[src/rtl/apb_memif_pkg.sv]
// Shared types, default parameters and width helpers for the APB multi-channel
// memory bridge.
package apb_memif_pkg;

    typedef enum logic [1:0] {
        IDLE = 2'd0,
        WAIT = 2'd1,
        DONE = 2'd2
    } state_e;

    localparam int DEF_ADDR_WIDTH = 32;
    localparam int DEF_DATA_WIDTH = 32;
    localparam int DEF_NUM_CH     = 4;
    localparam int DEF_CH_AW      = 12;
    localparam int DEF_TIMEOUT    = 16;

    // Channel index width, kept at least one bit so a single-channel build still has a vector.
    function automatic int idx_w(input int num_ch);
        return (num_ch > 1) ? $clog2(num_ch) : 1;
    endfunction

    function automatic int timer_w(input int timeout);
        return (timeout > 0) ? $clog2(timeout + 1) : 1;
    endfunction

endpackage

[src/rtl/apb_memif_xbar_if.sv]
// APB slave port plus the shared/per-channel memory-side signals of the bridge.
interface apb_memif_xbar_if
    import apb_memif_pkg::*;
#(
    parameter int ADDR_WIDTH = DEF_ADDR_WIDTH,
    parameter int DATA_WIDTH = DEF_DATA_WIDTH,
    parameter int NUM_CH     = DEF_NUM_CH
);

    logic                                  psel_i;
    logic                                  penable_i;
    logic                                  pwrite_i;
    logic [ADDR_WIDTH-1:0]                 paddr_i;
    logic [DATA_WIDTH-1:0]                 pwdata_i;
    logic [DATA_WIDTH/8-1:0]               pstrb_i;
    logic                                  pready_o;
    logic                                  pslverr_o;
    logic [DATA_WIDTH-1:0]                 prdata_o;

    logic [NUM_CH-1:0]                     mreq_o;
    logic [ADDR_WIDTH-1:0]                 maddr_o;
    logic                                  mwe_o;
    logic [DATA_WIDTH-1:0]                 mwdata_o;
    logic [DATA_WIDTH/8-1:0]               mstrb_o;
    logic [NUM_CH-1:0]                     mack_i;
    logic [NUM_CH-1:0][DATA_WIDTH-1:0]     mrdata_i;
    logic [NUM_CH-1:0]                     mresp_i;

    modport slave (
        input  psel_i, penable_i, pwrite_i, paddr_i, pwdata_i, pstrb_i,
        output pready_o, pslverr_o, prdata_o,
        output mreq_o, maddr_o, mwe_o, mwdata_o, mstrb_o,
        input  mack_i, mrdata_i, mresp_i
    );

    modport master (
        output psel_i, penable_i, pwrite_i, paddr_i, pwdata_i, pstrb_i,
        input  pready_o, pslverr_o, prdata_o,
        input  mreq_o, maddr_o, mwe_o, mwdata_o, mstrb_o,
        output mack_i, mrdata_i, mresp_i
    );

endinterface

[src/rtl/apb_memif_decode.sv]
// Address decoder: splits an APB address into channel index, in-window offset
// and a hit flag for the mapped channel windows.
module apb_memif_decode
    import apb_memif_pkg::*;
#(
    parameter int ADDR_WIDTH = DEF_ADDR_WIDTH,
    parameter int NUM_CH     = DEF_NUM_CH,
    parameter int CH_AW      = DEF_CH_AW
) (
    input  logic [ADDR_WIDTH-1:0]      paddr,
    output logic                       hit,
    output logic [idx_w(NUM_CH)-1:0]   ch,
    output logic [ADDR_WIDTH-1:0]      laddr
);

    localparam int IW = idx_w(NUM_CH);
    localparam int FW = $clog2(NUM_CH);

    always_comb begin
        // With one channel there is no index field; every bit above the window must be zero.
        ch    = (FW == 0) ? '0 : paddr[CH_AW +: IW];
        hit   = ((paddr >> (CH_AW + FW)) == '0) &&
                ({{(32-IW){1'b0}}, ch} < 32'(NUM_CH));
        laddr = ADDR_WIDTH'(paddr[CH_AW-1:0]);
    end

endmodule

[src/rtl/apb_memif_xbar.sv]
// APB slave bridging single accesses onto NUM_CH request/acknowledge memory
// channels, with decode-miss and timeout error responses.
module apb_memif_xbar
    import apb_memif_pkg::*;
#(
    parameter int ADDR_WIDTH = DEF_ADDR_WIDTH,
    parameter int DATA_WIDTH = DEF_DATA_WIDTH,
    parameter int NUM_CH     = DEF_NUM_CH,
    parameter int CH_AW      = DEF_CH_AW,
    parameter int TIMEOUT    = DEF_TIMEOUT
) (
    input  logic             clk_i,
    input  logic             arst_ni,
    apb_memif_xbar_if.slave  bus
);

    localparam int IW = idx_w(NUM_CH);
    localparam int TW = timer_w(TIMEOUT);

    state_e                state, state_nxt;
    logic [IW-1:0]         ch_q, dec_ch, sel_ch;
    logic                  dec_hit;
    logic [ADDR_WIDTH-1:0] dec_addr;
    logic [TW-1:0]         timer_q;
    logic [DATA_WIDTH-1:0] prdata_q, cap_data;
    logic                  pslverr_q, cap_err, cap_en, tmr_clr;
    logic                  access, ack, expired;
    logic [NUM_CH-1:0]     mreq;

    apb_memif_decode #(
        .ADDR_WIDTH (ADDR_WIDTH),
        .NUM_CH     (NUM_CH),
        .CH_AW      (CH_AW)
    ) u_decode (
        .paddr (bus.paddr_i),
        .hit   (dec_hit),
        .ch    (dec_ch),
        .laddr (dec_addr)
    );

    // Reset gates the access so no request pulse leaks out while the bridge is held in reset.
    assign access  = bus.psel_i & bus.penable_i & arst_ni;
    assign sel_ch  = (state == IDLE) ? dec_ch : ch_q;
    assign ack     = bus.mack_i[sel_ch];
    assign expired = (TIMEOUT > 0) && (timer_q == TW'(TIMEOUT - 1));

    always_ff @(posedge clk_i or negedge arst_ni) begin
        if (!arst_ni) state <= IDLE;
        else          state <= state_nxt;
    end

    always_comb begin
        state_nxt = state;
        case (state)
            IDLE:    if (access) state_nxt = (dec_hit && !ack) ? WAIT : DONE;
            WAIT:    if (ack || expired) state_nxt = DONE;
            DONE:    state_nxt = IDLE;
            default: state_nxt = IDLE;
        endcase
    end

    always_comb begin
        mreq     = '0;
        cap_en   = 1'b0;
        cap_err  = 1'b0;
        cap_data = '0;
        tmr_clr  = 1'b0;
        case (state)
            IDLE: begin
                if (access) begin
                    tmr_clr = 1'b1;
                    if (dec_hit) begin
                        mreq[dec_ch] = 1'b1;
                        if (ack) begin
                            cap_en   = 1'b1;
                            cap_err  = bus.mresp_i[sel_ch];
                            cap_data = bus.mrdata_i[sel_ch];
                        end
                    end else begin
                        cap_en  = 1'b1;
                        cap_err = 1'b1;
                    end
                end
            end
            WAIT: begin
                // An acknowledge arriving in the expiry cycle takes priority over the timeout.
                if (ack) begin
                    cap_en   = 1'b1;
                    cap_err  = bus.mresp_i[sel_ch];
                    cap_data = bus.mrdata_i[sel_ch];
                end else if (expired) begin
                    cap_en  = 1'b1;
                    cap_err = 1'b1;
                end
            end
            default: ;
        endcase
    end

    always_ff @(posedge clk_i or negedge arst_ni) begin
        if (!arst_ni) begin
            ch_q      <= '0;
            timer_q   <= '0;
            prdata_q  <= '0;
            pslverr_q <= 1'b0;
        end else begin
            if (state == IDLE && access && dec_hit) ch_q <= dec_ch;
            if (tmr_clr)                                timer_q <= '0;
            else if (state == WAIT && timer_q != '1)    timer_q <= timer_q + 1'b1;
            if (cap_en) begin
                prdata_q  <= cap_data;
                pslverr_q <= cap_err;
            end
        end
    end

    assign bus.pready_o  = (state == DONE);
    assign bus.pslverr_o = pslverr_q;
    assign bus.prdata_o  = prdata_q;
    assign bus.mreq_o    = mreq;
    assign bus.maddr_o   = dec_addr;
    assign bus.mwe_o     = bus.pwrite_i;
    assign bus.mwdata_o  = bus.pwdata_i;
    assign bus.mstrb_o   = bus.pstrb_i;

endmodule

[src/flat_wrapper.sv]
// flat-port wrapper written by rule: the top's interface ports become plain ports
module apb_memif_xbar_flat import apb_memif_pkg::*;
#(
    parameter int ADDR_WIDTH = DEF_ADDR_WIDTH,
    parameter int DATA_WIDTH = DEF_DATA_WIDTH,
    parameter int NUM_CH     = DEF_NUM_CH,
    parameter int CH_AW      = DEF_CH_AW,
    parameter int TIMEOUT    = DEF_TIMEOUT
)
  (clk_i, arst_ni, bus_psel_i, bus_penable_i, bus_pwrite_i, bus_paddr_i, bus_pwdata_i, bus_pstrb_i, bus_pready_o, bus_pslverr_o, bus_prdata_o, bus_mreq_o, bus_maddr_o, bus_mwe_o, bus_mwdata_o, bus_mstrb_o, bus_mack_i, bus_mrdata_i, bus_mresp_i);
  apb_memif_xbar_if #(.ADDR_WIDTH(ADDR_WIDTH), .DATA_WIDTH(DATA_WIDTH), .NUM_CH(NUM_CH)) bus_i ();
  input  logic clk_i;
  input  logic arst_ni;
  input wire logic [$bits(bus_i.psel_i)-1:0] bus_psel_i;
  input wire logic [$bits(bus_i.penable_i)-1:0] bus_penable_i;
  input wire logic [$bits(bus_i.pwrite_i)-1:0] bus_pwrite_i;
  input wire logic [$bits(bus_i.paddr_i)-1:0] bus_paddr_i;
  input wire logic [$bits(bus_i.pwdata_i)-1:0] bus_pwdata_i;
  input wire logic [$bits(bus_i.pstrb_i)-1:0] bus_pstrb_i;
  output wire logic [$bits(bus_i.pready_o)-1:0] bus_pready_o;
  output wire logic [$bits(bus_i.pslverr_o)-1:0] bus_pslverr_o;
  output wire logic [$bits(bus_i.prdata_o)-1:0] bus_prdata_o;
  output wire logic [$bits(bus_i.mreq_o)-1:0] bus_mreq_o;
  output wire logic [$bits(bus_i.maddr_o)-1:0] bus_maddr_o;
  output wire logic [$bits(bus_i.mwe_o)-1:0] bus_mwe_o;
  output wire logic [$bits(bus_i.mwdata_o)-1:0] bus_mwdata_o;
  output wire logic [$bits(bus_i.mstrb_o)-1:0] bus_mstrb_o;
  input wire logic [$bits(bus_i.mack_i)-1:0] bus_mack_i;
  input wire logic [$bits(bus_i.mrdata_i)-1:0] bus_mrdata_i;
  input wire logic [$bits(bus_i.mresp_i)-1:0] bus_mresp_i;
  assign bus_i.psel_i = bus_psel_i;
  assign bus_i.penable_i = bus_penable_i;
  assign bus_i.pwrite_i = bus_pwrite_i;
  assign bus_i.paddr_i = bus_paddr_i;
  assign bus_i.pwdata_i = bus_pwdata_i;
  assign bus_i.pstrb_i = bus_pstrb_i;
  assign bus_pready_o = bus_i.pready_o;
  assign bus_pslverr_o = bus_i.pslverr_o;
  assign bus_prdata_o = bus_i.prdata_o;
  assign bus_mreq_o = bus_i.mreq_o;
  assign bus_maddr_o = bus_i.maddr_o;
  assign bus_mwe_o = bus_i.mwe_o;
  assign bus_mwdata_o = bus_i.mwdata_o;
  assign bus_mstrb_o = bus_i.mstrb_o;
  assign bus_i.mack_i = bus_mack_i;
  assign bus_i.mrdata_i = bus_mrdata_i;
  assign bus_i.mresp_i = bus_mresp_i;
  apb_memif_xbar #(.ADDR_WIDTH(ADDR_WIDTH), .DATA_WIDTH(DATA_WIDTH), .NUM_CH(NUM_CH), .CH_AW(CH_AW), .TIMEOUT(TIMEOUT)) u_core (.clk_i(clk_i), .arst_ni(arst_ni), .bus(bus_i));
endmodule
[config.mk]
export PLATFORM = asap7
export DESIGN_NAME = apb_memif_xbar_flat
export DESIGN_NICKNAME = d
export VERILOG_FILES = /design/src/rtl/apb_memif_pkg.sv /design/src/rtl/apb_memif_xbar_if.sv /design/src/rtl/apb_memif_decode.sv /design/src/rtl/apb_memif_xbar.sv /design/src/flat_wrapper.sv
export SDC_FILE = /design/constraint.sdc
export NUM_CORES = 1
export LEC_CHECK = 0
export BUFFER_PORTS_ARGS = -buffer_cell BUFx2_ASAP7_75t_R
export CAP_MARGIN = 5
export CORE_UTILIZATION = 39
export CORNER = BC
export DETAILED_ROUTE_END_ITERATION = 16
export PLACE_DENSITY = 0.8
export SKIP_CTS_REPAIR_TIMING = 1
export SLEW_MARGIN = 20
export SYNTH_ARGS = -nofsm -noshare
export SYNTH_HDL_FRONTEND = slang
export SYNTH_HIERARCHICAL = 1
export SYNTH_MINIMUM_KEEP_SIZE = 0
export SYNTH_SLANG_ARGS = --single-unit
[constraint.sdc]
# times in ps, capacitances in fF
create_clock -name clk_i -period 260 [get_ports clk_i]
set_clock_uncertainty 15 [all_clocks]
set_input_delay 39 -clock clk_i [delete_from_list [all_inputs] [get_ports clk_i]]
set_output_delay 39 -clock clk_i [all_outputs]
set_load 5 [all_outputs]
==> results of run 1 <==
worst max-delay path by stage:
stage,start,endpoint,slack (ps)
after floorplan,u_core/state[1],u_core/bus.prdata_o[10],13
final,u_core/state[1],bus_mreq_o[1],-2
after detailed placement,u_core/state[0],u_core/bus.prdata_o[5],5
after global routing,u_core/state[1],bus_mreq_o[1],-6
after CTS,u_core/state[1],bus_mreq_o[1],-28
after global placement,u_core/state[0],u_core/bus.prdata_o[22],10
synthesized netlist by cell type, types with 2 or more instances:
cell	instances
BUFx2	99
AND2x2	69
INVx1	43
DFFASRHQNx1	42
AND3x1	40
OR3x1	37
AO221x1	34
AO32x2	28
AO21x1	9
BUFx6f	6
NOR2x1	6
OR4x1	6
AO32x1	4
NAND2x1	4
OA21x2	4
AOI21x1	3
NAND3x1	2
OA211x2	2
OR2x2	2
cells in the final DEF (no fill, tap or decap), drive strengths merged:
cell type,netlist,routed
OR4,6,6
AO32,32,32
OA21,4,4
AOI211,1,1
OR3,37,37
NOR2,7,7
OAI21,1,1
AND3,40,40
AND5,1,1
XNOR2,1,1
TIELO,1,20
INV,43,45
AO221,34,34
NAND2,5,5
AOI21,3,3
AO21,9,9
OR2,2,2
OA211,2,2
AND2,69,70
BUF,105,235
AOI22,1,1
NAND3,3,3
TIEHI,1,42
DFFASRHQN,42,42
kinds of logic (layout without fill, tap and decap cells):
| group | after synthesis | after routing | share of synthesized area [%] |
|---|---|---|---|
| xor+xnor | 1 | 1 | 0.302 |
| simple gates | 170 | 171 | 29.4 |
| compound gates | 87 | 87 | 21.3 |
| buf+inv | 148 | 280 | 18.8 |
| other cells | 2 | 62 | 0.165 |
| flops | 42 | 42 | 30.0 |
power by group:
group / leakage, uW / switching [uW] / internal (uW)
Sequential: 0.00426 / 0.928 / 138
Combinational: 0.0359 / 106 / 119
Clock: 0.000756 / 89.7 / 77.8
metal layers:
| metal | GRT usage, % | wire length (um) | vias up |
|---|---|---|---|
| M1 | - | - | 1839 |
| M2 | 19.9 | 493 | 2506 |
| M3 | 19.0 | 696 | 497 |
| M4 | 4.90 | 256 | 177 |
| M5 | 3.25 | 112 | 10 |
| M6 | 0.174 | 1 | 0 |
| M7 | 0 | 0 | - |
sequential cells by signal, summed over array words and instances (netlist names):
| register | cells |
|---|---|
| u_core/bus.prdata_o | 32 |
| u_core/bus.pslverr_o | 1 |
| u_core/ch_q | 2 |
| u_core/state | 2 |
| u_core/timer_q | 5 |
per-stage QoR:
stage	cell area [sq um]	hold WS, ps	total power, uW	instances	TNS (ps)
after floorplan	55.7	7.10	338	510	0
after global routing	69.0	0.301	548	727	-35.6
final	69.0	0.336	531	727	-6.95
after CTS	67.6	-1.18	528	716	-109
after global placement	66.7	31.1	361	708	0
after detailed placement	66.7	32.4	363	708	0
critical path, cell delays in order, from the launching register on:
cell,delay (ps)
DFFASRHQNx1,60
BUFx6f,21
AND5x2,27
AND2x4,17
AND3x1,18
BUFx3,17
layout make-up:
cell class                 count  area [sq um]  share of cell area (%)
sequential                    42          15.9                    23.1
tie                           62          2.71                    3.93
timing repair buffer         229          17.6                    25.5
inverter                      43          1.88                    2.73
clock buffer                   6         0.744                    1.08
multi-input combinational    259          27.5                    39.9
clock inverter                 2         0.190                   0.275
tap                           84          2.45                    3.55
==> impl_metrics.tcl, run 1 <==
set metrics [dict create \
    period_minus_slack_ps 262 \
    violations "setup timing" \
    clk_pin_slew_worst_paths_ps 23 \
    synth_top_area_share_pct 30.0 \
    synthTopCellsByArea "DFFASRHQNx1 (30%), BUFx2 (14%), AND2x2 (11%), AO221x1 (9.3%), AO32x2 (6.9%)" \
    grt_pass1_wl_um 2290 \
    cts_buffers 5 \
    start_util_pct 40.3 \
    drt-total-wl_um 1560 \
    grt_overflow_total 0 \
    utilization_pct 52.4 \
    synthesis.area_sq_um 53.1 \
    path_class "reg -> out" \
    crit_required_ps 206 \
    maxSlewHeadroom_pct 68.5 \
    row_count 42 \
    cts_tree "built" \
    ant_nets 0 \
    power_density_nw_per_um2 7700 \
    grt_max_degree 49 \
    synth_ff_type "DFFASRHQNx1" \
    holdPathStages 2 \
    coreArea_sq_um 132 \
    maxCapViolCount 0 \
    fmax_ghz 3.82 \
    hold_violations 0 \
    track_usage_pct 9.61 \
    htreeDepth 2 \
    io_pins 316 \
    worstHoldStart "bus_paddr_i[13]" \
    setup_viol 4 \
    r2r-start "u_core/state[1]" \
    synth_top_area_cell "DFFASRHQNx1" \
    ys_types 29 \
    hold_end "u_core/ch_q[1]" \
    ys_async_sr_fraction_pct 100 \
    cts_root_buf "BUFx4" \
    hpwl_um 1230 \
    drt_iter0_drc 87 \
    hold_path.class "in -> reg" \
    syn_to_final_growth_pct 29.9 \
    synth_warnings 34 \
    syn-instance-count 450 \
    r2r_slack_ps 2 \
    dieArea_sq_um 187 \
    fin_crit_sh_pct 101 \
    nets 851 \
    ys_seq_area_share_pct 30.0 \
    cp-start-kind "flip-flop" \
    die-height_um 13.7 \
    synth-seq-cells 42 \
    r2r-end "u_core/bus.prdata_o[4]" \
    diodes 0 \
    portBuffers 197 \
    wl_per_cell_um 2.15 \
    clk_latency_ps 44 \
    viasPerCell 6.92 \
    drv_slew 0 \
    nFillCells 705 \
    tightest_slew_ps 101 \
    ff2ff_path_depth 8 \
    place.gp.congestion 0.562 \
    end_kind "output pin" \
    avgSynthCellArea_sq_um 0.118 \
    status "finished, violations left" \
    peakVddDrop_mv 3.25 \
    die_x_um 13.7 \
    dp_slack_ps 5.18 \
    drc 0 \
    dr.pass1.iters 4 \
    worstPathMaxFanout 6 \
    cts_max_path_buffers 2 \
    leakage_uw 0.0410 \
    grt_pass1_vias 4847 \
    arrival_ps 208 \
    drive_gt1_share_pct 54.3 \
    setup_slack_ps -2.02 \
    clock-sinks 42 \
    vias 5029 \
    rsz0062_at_grt "yes" \
]
(Power assumes the default switching activity.)
==> inputs of run 2 (changes only) <==
--- a/config.mk
+++ b/config.mk
@@ -5,12 +5,13 @@
 export SDC_FILE = /design/constraint.sdc
 export NUM_CORES = 1
 export LEC_CHECK = 0
+export ABC_AREA = 1
 export BUFFER_PORTS_ARGS = -buffer_cell BUFx2_ASAP7_75t_R
 export CAP_MARGIN = 5
-export CORE_UTILIZATION = 39
+export CORE_UTILIZATION = 40
 export CORNER = BC
 export DETAILED_ROUTE_END_ITERATION = 16
-export PLACE_DENSITY = 0.8
+export PLACE_DENSITY = 0.79
 export SKIP_CTS_REPAIR_TIMING = 1
 export SLEW_MARGIN = 20
 export SYNTH_ARGS = -nofsm -noshare
==> impl_metrics.tcl, run 2 <==
set metrics [dict create \
    leakage_uw 0.0387 \
    syn-instance-count 513 \
    grt_pass1_vias 5077 \
    drc 0 \
    worstPathMaxFanout 34 \
    ys_async_sr_fraction_pct 100 \
    synth-simple-area-share_pct 19.3 \
    critPathSlowestCell "DFFASRHQNx1" \
    synth_top_area_share_pct 27.0 \
    peakVddDrop_mv 2.63 \
    ys_types 23 \
    synth_warnings 34 \
    synth_ff_type "DFFASRHQNx1" \
    drt_iter0_drc 118 \
    setup_viol 1 \
    row_count 44 \
    vias 4966 \
    clk_pin_slew_worst_paths_ps 17 \
    grt_overflow_total 0 \
    path_cells "BUFx6f, NAND2x2, INVx2, AOI21x1, INVx3, BUFx8, AND3x1, OAI21x1, OAI21x1, NAND2x1" \
    cts_buffers 5 \
    final_common_cell "BUFx2" \
    grt_pass1_wl_um 2320 \
    cts_tree "built" \
    start_util_pct 41.2 \
    utilization_pct 52.4 \
    ys_seq_area_share_pct 26.9 \
    largest_register_ff_count 32 \
    cp-start-kind "flip-flop" \
    maxCapViolCount 0 \
    drt-total-wl_um 1480 \
    place.gp.congestion 0.599 \
    cpPeakStageDelay_ps 43 \
    synth_comb_area_leader "compound AO/OA/AOI/OAI gates" \
    placed_cells 779 \
    clock-sinks 42 \
    crit_required_ps 276 \
    arrival_ps 284 \
    cts_max_path_buffers 2 \
    synth-seq-cells 42 \
    portBuffers 197 \
    final_cell_mix "BUFx2 (198), OAI21x1 (137), NOR2x1 (51)" \
    synthesis.area_sq_um 59.2 \
    fin_crit_sh_pct 103 \
    period_minus_slack_ps 268 \
    avgSynthCellArea_sq_um 0.115 \
    drv_slew 0 \
    rsz0062_at_grt "yes" \
    die-height_um 14.2 \
    die_x_um 14.2 \
    dieArea_sq_um 201 \
    io_pins 316 \
    clk_latency_ps 42 \
    hold_path.class "in -> reg" \
    cts_root_buf "BUFx4" \
    netlist_top_cells_count "OAI21x1 (137), BUFx2 (92), NOR2x1 (52)" \
    diodes 0 \
    track_usage_pct 8.96 \
    htreeDepth 2 \
    syn_to_final_growth_pct 27.2 \
    violations "setup timing" \
    setup_slack_ps -8.15 \
    dp_slack_ps 3.72 \
    synth_xor_area_share_pct 0 \
    synth_compound_gate_area_share_pct 36.9 \
    fin_area_sq_um 75.3 \
    status "finished, violations left" \
    yosysMostFrequentCell "OAI21x1" \
    fmax_ghz 3.73 \
    ant_nets 0 \
    tightest_slew_ps 95.1 \
    maxSlewHeadroom_pct 70.3 \
    total_power_uw 606 \
    crit_top_cell "OAI21x1" \
    coreArea_sq_um 144 \
    synthAdderAreaFrac_pct 0 \
    nets 913 \
    synth_top_area_cell "OAI21x1" \
    dr.pass1.iters 4 \
    path_class "reg -> reg" \
    end_kind "flip-flop" \
    stdcell_count 792 \
    grt_max_degree 43 \
    r2r_slack_ps -8 \
    wl_per_cell_um 1.87 \
    power_density_nw_per_um2 8050 \
    placed_area_sq_um 73.5 \
    hpwl_um 1250 \
    drive_gt1_share_pct 39.5 \
    viasPerCell 6.27 \
    synthTopCellsByArea "OAI21x1 (27%), DFFASRHQNx1 (27%), BUFx2 (11%), NOR2x1 (7.7%), NAND2x1 (7.2%)" \
    hold_violations 0 \
]
run 2: area by class of cell:
cell class	instances	area, sq um
Sequential cell	42	15.9
Inverter	51	2.27
Tie cell	62	2.71
Tap cell	88	2.57
Multi-Input combinational cell	317	33.4
Timing Repair Buffer	225	17.5
Fill cell	752	68.4
Clock buffer	7	0.977
run 2: cell families (layout without fill, tap and decap cells):
| family | Yosys count | count (layout) |
|---|---|---|
| AND/OR/NAND/NOR | 125 | 125 |
| AO/OA/AOI/OAI | 192 | 192 |
| buffers and inverters | 152 | 283 |
| other | 2 | 62 |
| flip-flops | 42 | 42 |
run 2: worst max-delay path: cells and delay by family (launching register included):
kind	cells	cell delay [ps]
AOI/OAI and AO/OA	3	45
and+or+nand+nor	3	53
DFF	1	43
buffers and inverters	4	70
run 2: per-stage QoR:
stage	hold WS [ps]	TNS, ps
CTS	-0.452	-10.8
global placement	22.9	0
global route	1.55	-3.50
finish	3.06	-8.15
floorplan	7.10	0
detailed placement	23.1	0
run 2: path summary, 6_finish.rpt:
kind | start | to | depth (start not counted)
setup / recovery | u_core/state[1] | u_core/bus.pslverr_o | 10
hold / removal | bus_paddr_i[12] | u_core/ch_q[0] | 2
setup reg to reg | u_core/state[1] | u_core/bus.pslverr_o | 10
hold reg to reg | u_core/bus.prdata_o[27] | u_core/bus.prdata_o[27] | 1
max in group asynchronous | arst_ni | u_core/bus.prdata_o[31] | 2
min in group asynchronous | arst_ni | u_core/bus.prdata_o[8] | 2
run 2: metal layers:
layer  track usage (%)  vias up  wire length, um
M4                4.51      201              209
M3                17.0      341              662
M7                   0        -                0
M1                   -     1913                -
M2                18.2     2497              478
M5                4.12       14              129
M6               0.327        0                4
run 2: power breakdown:
part / internal [uW] / switching, uW / leakage, uW
sequential: 145 / 3.02 / 0.00428
combinational: 118 / 165 / 0.0336
clock: 97.8 / 77.5 / 0.000837
==> inputs of run 3 (changes only) <==
--- a/config.mk
+++ b/config.mk
@@ -19,3 +19,4 @@
 export SYNTH_HIERARCHICAL = 1
 export SYNTH_MINIMUM_KEEP_SIZE = 0
 export SYNTH_SLANG_ARGS = --single-unit
+export TNS_END_PERCENT = 20
==> impl_metrics.tcl, run 3 (same netlist as run 2, synthesis figures left out) <==
set metrics [dict create \
    status "finished, violations left" \
    violations "setup timing" \
    period_minus_slack_ps 268 \
    r2r-end "u_core/bus.pslverr_o" \
    tightest_slew_ps 95.2 \
    wl_m2_um 478 \
    worstPathMaxFanout 34 \
    r2r_slack_ps -8 \
    ff2ff_path_depth 10 \
    final_common_cell "BUFx2" \
    drive_gt1_share_pct 39.5 \
    power_density_nw_per_um2 8050 \
    worstHoldStart "bus_paddr_i[12]" \
    route.m4.wl_um 209 \
    crit_required_ps 276 \
    hpwl_um 1250 \
    die-height_um 14.2 \
    cts_root_buf "BUFx4" \
    setup_viol 1 \
    die_x_um 14.2 \
    end_kind "flip-flop" \
    io_pins 316 \
    place.gp.congestion 0.599 \
    clock-sinks 42 \
    maxCapViolCount 0 \
    holdWs_ps 2.98 \
    leakage_uw 0.0387 \
    arrival_ps 284 \
    grt_max_degree 43 \
    ant_nets 0 \
    drc 0 \
    grt_pass1_vias 5077 \
    hold_path.class "in -> reg" \
    drt_iter0_drc 119 \
    dieArea_sq_um 201 \
    nets 913 \
    grt_overflow_total 0 \
    maxSlewHeadroom_pct 70.3 \
    largest_register_ff_count 32 \
    row_count 44 \
    rsz0062_at_grt "yes" \
    wl_per_cell_um 1.87 \
    diodes 0 \
    track_usage_pct 8.96 \
    clk_latency_ps 42 \
    fin_crit_sh_pct 103 \
    coreArea_sq_um 144 \
    peakVddDrop_mv 2.64 \
    final_cell_mix "BUFx2 (198), OAI21x1 (137), NOR2x1 (51)" \
    start_util_pct 41.2 \
    drv_slew 0 \
    drt-total-wl_um 1480 \
    hold_violations 0 \
    clk_pin_slew_worst_paths_ps 17 \
    grt_pass1_wl_um 2320 \
    htreeDepth 2 \
    path_class "reg -> reg" \
    viasPerCell 6.26 \
    r2r-start "u_core/state[1]" \
    portBuffers 197 \
    cts_max_path_buffers 2 \
    dr.pass1.iters 4 \
    hold_end "u_core/ch_q[0]" \
    total_power_uw 607 \
    setup_slack_ps -8.03 \
    fmax_ghz 3.73 \
    cts_tree "built" \
    route.m3.wl_um 660 \
    vias 4955 \
    cp-start-kind "flip-flop" \
    syn_to_final_growth_pct 27.2 \
    cts_buffers 5 \
    holdPathStages 2 \
]
==> run 3: worst max path at each step <==
stage                               start                     end  slack, ps  cells past startpoint
after CTS                 u_core/state[1]           bus_mreq_o[1]         -3                      6
after global placement    u_core/state[1]    u_core/bus.pslverr_o         10                     11
after floorplan           u_core/state[1]  u_core/bus.prdata_o[0]          6                     12
final                     u_core/state[1]    u_core/bus.pslverr_o         -8                     10
after detailed placement  u_core/state[1]    u_core/bus.pslverr_o          4                     11
after global routing      u_core/state[1]    u_core/bus.pslverr_o         -2                     11
==> run 3: area by class of cell <==
cell class / count / area [sq um]
timing repair buffer: 225 / 17.5
sequential: 42 / 15.9
multi-input combinational: 317 / 33.4
fill: 752 / 68.4
clock buffer: 7 / 0.977
tap: 88 / 2.57
inverter: 51 / 2.27
tie: 62 / 2.71
==> run 3: metrics by stage <==
stage	util [%]	cells	TNS, ps	cell area (sq um)	setup WS, ps
floorplan	-	573	0	61.8	6.26
global placement	51.2	779	0	73.5	9.59
detailed placement	51.2	779	0	73.5	3.72
CTS	51.8	786	-10.8	74.5	-3.40
global route	52.4	792	-5.71	75.3	-1.90
finish	52.4	792	-8.03	75.3	-8.03
==> run 3: worst max-delay path, cell delays in order, from the launching register on <==
cell	delay, ps
DFFASRHQNx1	44
BUFx6f	19
NAND2x2	14
INVx2	13
AOI21x1	23
INVx3	10
BUFx8	28
AND3x1	29
OAI21x1	12
OAI21x1	10
NAND2x1	10
==> run 3: report_power, final <==
part,leakage (uW),internal (uW),switching (uW)
logic,0.0336,118,165
registers,0.00428,145,3.02
clock network,0.000837,97.9,77.7
total,0.0387,361,246
==> run 3: metal layers <==
metal	vias up	GRT usage [%]	part of all wire (%)
M1	1913	-	-
M3	334	17.0	45
M6	0	0.327	0.27
M5	14	4.12	8.7
M4	199	4.51	14
M2	2495	18.2	32
M7	-	0	0
